--- src/rtl/reg6_handshake.sv ---
// reg6_handshake
//   Data register that is loaded through a four-phase request/acknowledge
//   handshake. On the first edge where en is seen high while armed, the block
//   captures data_in once and raises fim. It holds both outputs until en is
//   seen low, and then re-arms.
//
// Ports
//   clk      : system clock (rising edge)
//   rst      : synchronous, active-high reset
//   en       : load request; data_in is valid while high
//   data_in  : word to capture (WIDTH bits)
//   data_out : registered captured word
//   fim      : registered done/acknowledge flag
module reg6_handshake #(
  parameter int WIDTH = 6
) (
  input  logic             clk,
  input  logic             rst,
  input  logic             en,
  input  logic [WIDTH-1:0] data_in,
  output logic [WIDTH-1:0] data_out,
  output logic             fim
);

  typedef enum logic [0:0] {
    IDLE = 1'b0,
    DONE = 1'b1
  } state_t;

  state_t           state_q, state_d;
  logic [WIDTH-1:0] data_q,  data_d;
  logic             fim_q,   fim_d;

  always_ff @(posedge clk) begin
    if (rst) begin
      state_q <= IDLE;
      data_q  <= '0;
      fim_q   <= 1'b0;
    end else begin
      state_q <= state_d;
      data_q  <= data_d;
      fim_q   <= fim_d;
    end
  end

  always_comb begin
    state_d = state_q;
    data_d  = data_q;
    fim_d   = fim_q;
    unique case (state_q)
      IDLE: begin
        fim_d = 1'b0;
        if (en) begin
          data_d  = data_in;
          fim_d   = 1'b1;
          state_d = DONE;
        end
      end
      DONE: begin
        // Capture happens only once per handshake; the block waits here
        // until the producer drops en.
        fim_d = 1'b1;
        if (!en) begin
          fim_d   = 1'b0;
          state_d = IDLE;
        end
      end
      default: begin
        state_d = IDLE;
        fim_d   = 1'b0;
      end
    endcase
  end

  assign data_out = data_q;
  assign fim      = fim_q;

endmodule

--- config.mk ---
export PLATFORM = ihp-sg13g2
export DESIGN_NAME = reg6_handshake
export DESIGN_NICKNAME = d
export VERILOG_FILES = /design/src/rtl/reg6_handshake.sv
export SDC_FILE = /design/constraint.sdc
export NUM_CORES = 1
export LEC_CHECK = 0
export BUFFER_PORTS_ARGS = -buffer_cell sg13g2_buf_2
export CAP_MARGIN = 20
export CELL_PAD_IN_SITES_DETAIL_PLACEMENT = 1
export CELL_PAD_IN_SITES_GLOBAL_PLACEMENT = 1
export CORE_AREA = 18 18 81 84
export CTS_CLUSTER_DIAMETER = 80
export DETAILED_ROUTE_END_ITERATION = 7
export DIE_AREA = 0 0 99 102
export PLACE_DENSITY = 0.45
export SLEW_MARGIN = 20
export SYNTH_ARGS = -nofsm -noshare
export SYNTH_HDL_FRONTEND = slang
export SYNTH_SLANG_ARGS = --single-unit
--- constraint.sdc ---
create_clock -name clk -period 1.2 [get_ports clk]
set_input_delay 0.12 -clock clk [delete_from_list [all_inputs] [get_ports clk]]
set_output_delay 0.12 -clock clk [all_outputs]
set_load 0.02 [all_outputs]
# ---- After elaboration in Yosys (flattened, before gate mapping)
# Cells that the tools add are included.
# Widths: inputs -> output; s select.
dict set report classes {
  muxes 1
  bitwise 1
  n_reduce_logical 1
}
# cell count
set ops {}
lappend ops {{$reduce_and 2->1} 1}
lappend ops {{$mux 1} 1}
lappend ops {{$not 1->1} 1}
dict set report word_totals {
  register_bits 7
  in_bits 9
}

# ---- Logic depth before layout (Yosys ltp)
# Gate-level depths: netlist of the first run.
dict set report depth {
  depth_word 2
  ltp_mapped 3
  ltp_nobuf 2
}

# ---- Worst setup path before layout of the first run
# OpenSTA, ideal clock, no wires.
dict set report synth_path {
  kind {reg2reg}
  from {reg, netlist name fim}
  to {reg data_q[0], in the netlist data_out[0]}
  setup_time_ns 0.122
  arrival_ns 0.536
  required_ns 1.078
  slack_ns 0.542
  stages_incl_launch_ff 3
  synth_period_minus_slack_ns 0.658
  cell_sequence {dfrbpq_1 -> nor2b_2 -> mux2_1}
}
# item line_no
set synth_rtl {}
lappend synth_rtl {{end signal, assigned} 41} ;# data_q <= data_d;
lappend synth_rtl {{end, declared} 31} ;# logic [WIDTH-1:0] data_q, data_d;

==> metrics.txt, run 1 <==
# TYPE chip_impl_metric gauge
chip_impl_metric{name="detailedPlacementHpwl",unit="um"} 990.4
chip_impl_metric{name="worstPathBufferInverterCount",unit=""} 0
chip_impl_metric{name="chipWidth",unit="um"} 99
chip_impl_metric{name="synth.avg_cell_area",unit="sq um"} 20.65
chip_impl_metric{name="grt_max_degree",unit=""} 9
chip_impl_metric{name="placement.io_buffers",unit=""} 15
chip_impl_metric{name="core-area",unit="sq mm"} 0.004010
chip_impl_metric{name="final_layout_size_suffix_gt1_share",unit="%"} 35.19
chip_impl_metric{name="cts_resized",unit=""} 0
chip_impl_metric{name="finalCritPeriodShare",unit="%"} 54.80
chip_impl_info{name="status",value="finished, final reports clean"} 1
chip_impl_metric{name="synth_sequential_area_ratio",unit="%"} 57.27
chip_impl_metric{name="grt_pass1_vias",unit=""} 290
chip_impl_info{name="highest_count_cells_in_the_layout_ignoring_fill_and_taps",value="18 x buf_2, 13 x nor2b_1, 7 x dfrbpq_1, 7 x tiehi, 6 x mux2_1"} 1
chip_impl_metric{name="nNetsFinal",unit=""} 64
chip_impl_metric{name="fin_setup_tns",unit="ps"} 0
chip_impl_metric{name="grt_pass1_wl",unit="mm"} 1.792
chip_impl_metric{name="synth_cells",unit=""} 29
chip_impl_metric{name="holdWs",unit="ps"} 127.2
chip_impl_metric{name="final_design_area_no_fill",unit="sq um"} 809.2
chip_impl_metric{name="design.die.area",unit="sq mm"} 0.01010
chip_impl_metric{name="ys.warnings.count",unit=""} 1
chip_impl_metric{name="vdd.ir_drop.worst",unit="uV"} 988.8
chip_impl_metric{name="hold_viol",unit=""} 0
chip_impl_metric{name="synth.top_cell.area_share",unit="%"} 57.27
chip_impl_info{name="netlist_top_cells_area",value="dfrbpq_1 57%, nor2b_1 20%, mux2_1 18%"} 1
chip_impl_metric{name="worst_clock_skew",unit="ps"} 3.871
chip_impl_metric{name="cts.repair_timing.setup_buffer_count",unit=""} 0
chip_impl_metric{name="postPlaceCellArea",unit="sq um"} 776.6
chip_impl_metric{name="grt_overflow_total",unit=""} 0
chip_impl_metric{name="clk-insertion-delay-late",unit="ps"} 150
chip_impl_info{name="crit_path_top_delay_cell",value="mux2_1"} 1
chip_impl_metric{name="clkTransAtPathRegs",unit="ps"} 40
chip_impl_metric{name="finalWirelength",unit="mm"} 1.169
chip_impl_metric{name="num-fill-cells",unit=""} 313
chip_impl_metric{name="top_level_ports",unit=""} 16
chip_impl_metric{name="report.final.setup_viol",unit=""} 0
chip_impl_info{name="yosysTopAreaCell",value="dfrbpq_1"} 1
chip_impl_metric{name="cts-root-to-sink-buffers",unit=""} 2
chip_impl_metric{name="design_power_total",unit="mW"} 0.4992
chip_impl_metric{name="critical_path_arrival",unit="ps"} 690
chip_impl_metric{name="netlist_area",unit="sq um"} 598.8
chip_impl_metric{name="critPathRequiredTime",unit="ps"} 1240
chip_impl_metric{name="die_y",unit="um"} 102
chip_impl_metric{name="gpl.final_weighted_congestion",unit=""} 0.4515
chip_impl_metric{name="cts.hold.buffers_added",unit=""} 0
chip_impl_metric{name="p_leak",unit="nW"} 197.2
chip_impl_info{name="clock_tree_from_tritoncts",value="built"} 1
chip_impl_metric{name="routed_via_density",unit=""} 4.315
chip_impl_metric{name="post-route-drc-count",unit=""} 0
chip_impl_metric{name="placementRows",unit=""} 17
chip_impl_info{name="min_path_type",value="in -> reg"} 1
chip_impl_info{name="cp_cell_sequence",value="nor2b_2, mux2_1"} 1
chip_impl_metric{name="drt_first_iter_violations",unit=""} 19
chip_impl_metric{name="tightest_slew",unit="ps"} 184.5
chip_impl_metric{name="area_overhead_of_the_layout_relative_to_synthesis",unit="%"} 35.15
chip_impl_info{name="cp-end-kind",value="flip-flop"} 1
chip_impl_metric{name="layout_min_cycle_time",unit="ps"} 657.6
chip_impl_metric{name="cts-buffers-inserted",unit=""} 3
chip_impl_info{name="final_common_cell",value="buf_2"} 1
chip_impl_metric{name="n_tap_cell",unit=""} 0
chip_impl_metric{name="ant_nets",unit=""} 0
chip_impl_metric{name="detail_route.wl_per_cell",unit="um"} 21.65
chip_impl_metric{name="max_slew_margin",unit="%"} 92.64
chip_impl_info{name="grt_setup_unrepaired",value="false"} 1
chip_impl_metric{name="drt_pre_antenna_iters",unit=""} 2
chip_impl_info{name="critPathLaunchType",value="flip-flop"} 1
chip_impl_metric{name="synth_cell_type_count",unit=""} 6
chip_impl_metric{name="initial_antenna_violation_count",unit=""} 0
chip_impl_info{name="buffer_cell_driving_the_clock_tree_root",value="buf_2"} 1
chip_impl_metric{name="clock.fmax",unit="MHz"} 1521
chip_impl_info{name="ws_path_type",value="reg -> reg"} 1
chip_impl_info{name="cp_top_family",value="multiplexers"} 1
chip_impl_metric{name="drv_cap",unit=""} 0
chip_impl_metric{name="timing.final.max_slew_violations",unit=""} 0
chip_impl_metric{name="critical_path.max_fanout",unit=""} 6
chip_impl_metric{name="synth.ff_latch_count",unit=""} 7
chip_impl_metric{name="cp_slowest_stage_delay",unit="ps"} 200
chip_impl_metric{name="power.density_cell_area",unit="mW/mm^2"} 616.8
chip_impl_metric{name="grtUsageTotal",unit="%"} 1.804
chip_impl_metric{name="antenna-diode-count",unit=""} 0
chip_impl_metric{name="fanout_violations",unit=""} 0
chip_impl_metric{name="route.vias.total",unit=""} 233
chip_impl_metric{name="initial_core_util",unit="%"} 14.93
chip_impl_metric{name="cts-htree-levels",unit=""} 1
chip_impl_metric{name="clock_sinks",unit=""} 7
==> Yosys cell counts <==
| library cell | instances |
|---|---|
| dfrbpq_1 | 7 |
| tiehi | 1 |
| nor2b_2 | 1 |
| buf_2 | 1 |
| nor2b_1 | 13 |
| mux2_1 | 6 |
==> where the power goes <==
group | switching (mW) | internal [mW] | total [mW]
clock network | 0.0537 | 0.0518 | 0.106
logic | 0.0253 | 0.0338 | 0.0591
registers | 0.00381 | 0.331 | 0.334
==> per-stage QoR <==
step | util [%] | setup slack, ps | instances
finish | 20.18 | 542.4 | 54
global route | 20.18 | 487.8 | 54
CTS | 20.18 | 511.2 | 54
detailed placement | 19.37 | 475.7 | 50
global placement | 19.37 | 488.3 | 50
floorplan | - | 541.9 | 35
==> layout make-up <==
type | count | area (sq um) | share of cell area [%]
clock inverters | 1 | 5.443 | 0.6726
flip-flops and latches | 7 | 342.9 | 42.38
multi-input cells | 20 | 239.5 | 29.60
tie cells | 7 | 50.80 | 6.278
clock buffers | 3 | 27.22 | 3.363
repair buffers | 16 | 143.3 | 17.71
==> per-layer routing <==
| layer | routed length [um] | share of wire [%] | up-vias | GRT usage (%) |
|---|---|---|---|---|
| Metal1 | - | - | 140 | - |
| Metal2 | 599 | 51 | 93 | 4.090 |
| Metal3 | 570 | 49 | 0 | 3.196 |
| Metal4 | 0 | 0 | 0 | 0 |
| Metal5 | 0 | 0 | - | 0 |
==> cell families (layout without fill, tap and decap cells) <==
| family | count (synthesis) | after routing | synth area share (%) |
|---|---|---|---|
| and+or+nand+nor | 14 | 14 | 21.82 |
| DFF | 7 | 7 | 57.27 |
| muxes | 6 | 6 | 18.18 |
| other | 1 | 7 | 1.212 |
| buffers and inverters | 1 | 20 | 1.515 |
==> flip-flops by register name (all words and copies together) (netlist names) <==
signal / cells
data_out: 6
fim: 1
==> worst paths after layout <==
kind | start | endpoint | slack [ps] | cells after the start
max | fim | data_out[3] | 540 | 2
min | en | fim | 130 | 2
max reg2reg | fim | data_out[3] | 540 | 2
min reg2reg | data_out[5] | data_out[5] | 390 | 2
(Power assumes the default switching activity.)
==> run 2, diff against run 1 <==
==> constraint.sdc (replaced) <==
create_clock -name clk -period 0.8 [get_ports clk]
set_input_delay 0.08 -clock clk [delete_from_list [all_inputs] [get_ports clk]]
set_output_delay 0.08 -clock clk [all_outputs]
set_load 0.02 [all_outputs]
==> run 2 against run 1 <==
Clock skew shrank 0.89 ps. Largest power group unchanged. Fmax down 0.95%. Power is 50% higher. Highest routed layer unchanged. Critical endpoint is now data_out[4]. Critical path type unchanged.
==> metrics.txt, run 2 (same netlist as run 1, synthesis figures left out) <==
# TYPE chip_impl_metric gauge
chip_impl_metric{name="cts.hold.buffers_added",unit=""} 0
chip_impl_metric{name="fanout_violations",unit=""} 0
chip_impl_info{name="grt_setup_unrepaired",value="false"} 1
chip_impl_metric{name="route.layer.metal2.wl",unit="um"} 609
chip_impl_metric{name="clkTransAtPathRegs",unit="ps"} 40
chip_impl_info{name="ws_path_type",value="reg -> reg"} 1
chip_impl_info{name="cp-end-kind",value="flip-flop"} 1
chip_impl_info{name="final_common_cell",value="buf_2"} 1
chip_impl_metric{name="top_level_ports",unit=""} 16
chip_impl_metric{name="cts.repair_timing.setup_buffer_count",unit=""} 0
chip_impl_metric{name="route.vias.total",unit=""} 228
chip_impl_metric{name="finalCritPeriodShare",unit="%"} 83.00
chip_impl_metric{name="largest_reg_flops",unit=""} 6
chip_impl_info{name="min_path_type",value="in -> reg"} 1
chip_impl_metric{name="max_slew_margin",unit="%"} 92.47
chip_impl_metric{name="detailedPlacementHpwl",unit="um"} 978.1
chip_impl_metric{name="drv_cap",unit=""} 0
chip_impl_info{name="buffer_cell_driving_the_clock_tree_root",value="buf_2"} 1
chip_impl_metric{name="critical_path_arrival",unit="ps"} 700
chip_impl_metric{name="chipWidth",unit="um"} 99
chip_impl_metric{name="antenna-diode-count",unit=""} 0
chip_impl_metric{name="cts-htree-levels",unit=""} 1
chip_impl_metric{name="layout_min_cycle_time",unit="ps"} 664.0
chip_impl_metric{name="core-area",unit="sq mm"} 0.004010
chip_impl_metric{name="initial_core_util",unit="%"} 14.93
chip_impl_metric{name="tightest_slew",unit="ps"} 188.9
chip_impl_metric{name="p_leak",unit="nW"} 198.5
chip_impl_metric{name="grtUsageTotal",unit="%"} 1.804
chip_impl_metric{name="postPlaceCellArea",unit="sq um"} 778.4
chip_impl_metric{name="drt_pre_antenna_iters",unit=""} 3
chip_impl_metric{name="finalWirelength",unit="mm"} 1.167
chip_impl_info{name="clock_tree_from_tritoncts",value="built"} 1
chip_impl_metric{name="timing.final.max_slew_violations",unit=""} 0
chip_impl_metric{name="hold_viol",unit=""} 0
chip_impl_metric{name="placement.io_buffers",unit=""} 15
chip_impl_metric{name="clock_sinks",unit=""} 7
chip_impl_metric{name="vdd.ir_drop.worst",unit="uV"} 2171
chip_impl_info{name="crit_path_top_delay_cell",value="mux2_1"} 1
chip_impl_metric{name="grt_pass1_wl",unit="mm"} 1.735
chip_impl_metric{name="grt_max_degree",unit=""} 8
chip_impl_metric{name="die_y",unit="um"} 102
chip_impl_metric{name="final_design_area_no_fill",unit="sq um"} 811.0
chip_impl_metric{name="placementRows",unit=""} 17
chip_impl_metric{name="power.density_cell_area",unit="mW/mm^2"} 921.8
chip_impl_metric{name="cts-root-to-sink-buffers",unit=""} 2
chip_impl_metric{name="critical_path.max_fanout",unit=""} 6
chip_impl_metric{name="cp_slowest_stage_delay",unit="ps"} 200
chip_impl_metric{name="ant_nets",unit=""} 0
chip_impl_metric{name="n_tap_cell",unit=""} 0
chip_impl_metric{name="fin_cells",unit=""} 54
chip_impl_metric{name="nNetsFinal",unit=""} 64
chip_impl_metric{name="grt_overflow_total",unit=""} 0
chip_impl_metric{name="cts-buffers-inserted",unit=""} 3
chip_impl_metric{name="dp_cells",unit=""} 50
chip_impl_metric{name="area_overhead_of_the_layout_relative_to_synthesis",unit="%"} 35.45
chip_impl_metric{name="routed_via_density",unit=""} 4.222
chip_impl_metric{name="design.die.area",unit="sq mm"} 0.01010
chip_impl_metric{name="routed-wl-metal3",unit="um"} 558
chip_impl_metric{name="drt_first_iter_violations",unit=""} 8
chip_impl_info{name="highest_count_cells_in_the_layout_ignoring_fill_and_taps",value="19 x buf_2, 13 x nor2b_1, 7 x dfrbpq_1, 7 x tiehi, 6 x mux2_1"} 1
chip_impl_metric{name="metal4WireLength",unit="um"} 0
chip_impl_metric{name="worst_clock_skew",unit="ps"} 2.980
chip_impl_metric{name="report.final.setup_viol",unit=""} 0
chip_impl_metric{name="post-route-drc-count",unit=""} 0
chip_impl_metric{name="final_layout_size_suffix_gt1_share",unit="%"} 37.04
chip_impl_metric{name="detail_route.wl_per_cell",unit="um"} 21.61
chip_impl_metric{name="gpl.final_weighted_congestion",unit=""} 0.4504
chip_impl_info{name="status",value="finished, final reports clean"} 1
chip_impl_metric{name="holdWs",unit="ps"} 87.80
chip_impl_metric{name="clk-insertion-delay-late",unit="ps"} 150
chip_impl_metric{name="fin_setup_tns",unit="ps"} 0
chip_impl_info{name="cp_cell_sequence",value="nor2b_2, mux2_1"} 1
chip_impl_metric{name="initial_antenna_violation_count",unit=""} 0
chip_impl_metric{name="cts_resized",unit=""} 0
chip_impl_metric{name="critPathRequiredTime",unit="ps"} 840
chip_impl_metric{name="grt_pass1_vias",unit=""} 261
chip_impl_metric{name="clock.fmax",unit="MHz"} 1506
chip_impl_info{name="critPathLaunchType",value="flip-flop"} 1
==> run 2: cell types whose count changed in the layout (fill, tap and decap cells not counted) <==
cell	delta
buf_1	-1
buf_2	+1
==> run 2: critical path, delay by kind of cell (launching register included) <==
family           cells  cell delay, ps
DFF                  1             190
muxes                1             200
and+or+nand+nor      1             160
==> run 2: path summary, 6_finish.rpt <==
path	end	cells past startpoint	slack (ps)	startpoint
max	data_out[4]	2	140	fim
min	fim	2	90	en
max reg2reg	data_out[4]	2	140	fim
min reg2reg	data_out[5]	2	390	data_out[5]
==> run 2: layer usage <==
| layer | global-route usage, % | vias to the layer above | share of wire (%) |
|---|---|---|---|
| Metal2 | 4.090 | 88 | 52 |
| Metal5 | 0 | - | 0 |
| Metal4 | 0 | 0 | 0 |
| Metal3 | 3.196 | 0 | 48 |
| Metal1 | - | 140 | - |
==> run 2: metrics by stage <==
| stage | util, % | total power [mW] | setup slack, ps |
|---|---|---|---|
| floorplan | - | 0.5631 | 141.9 |
| global placement | 19.41 | 0.5990 | 127.3 |
| detailed placement | 19.41 | 0.5996 | 121.7 |
| CTS | 20.23 | 0.7607 | 117.3 |
| global route | 20.23 | 0.7841 | 71.97 |
| finish | 20.23 | 0.7476 | 136.0 |
==> run 2: layout make-up <==
class	count	area (sq um)
clock inverter	1	5.443
sequential	7	342.9
tie	7	50.80
clock buffer	3	27.22
multi-input combinational	20	239.5
timing repair buffer	16	145.2
fill	309	3199
==> run 2: report_power, final <==
group / total [mW] / switching (mW) / internal [mW]
Clock: 0.157 / 0.0793 / 0.0777
Sequential: 0.502 / 0.00571 / 0.496
Combinational: 0.0889 / 0.0376 / 0.0512
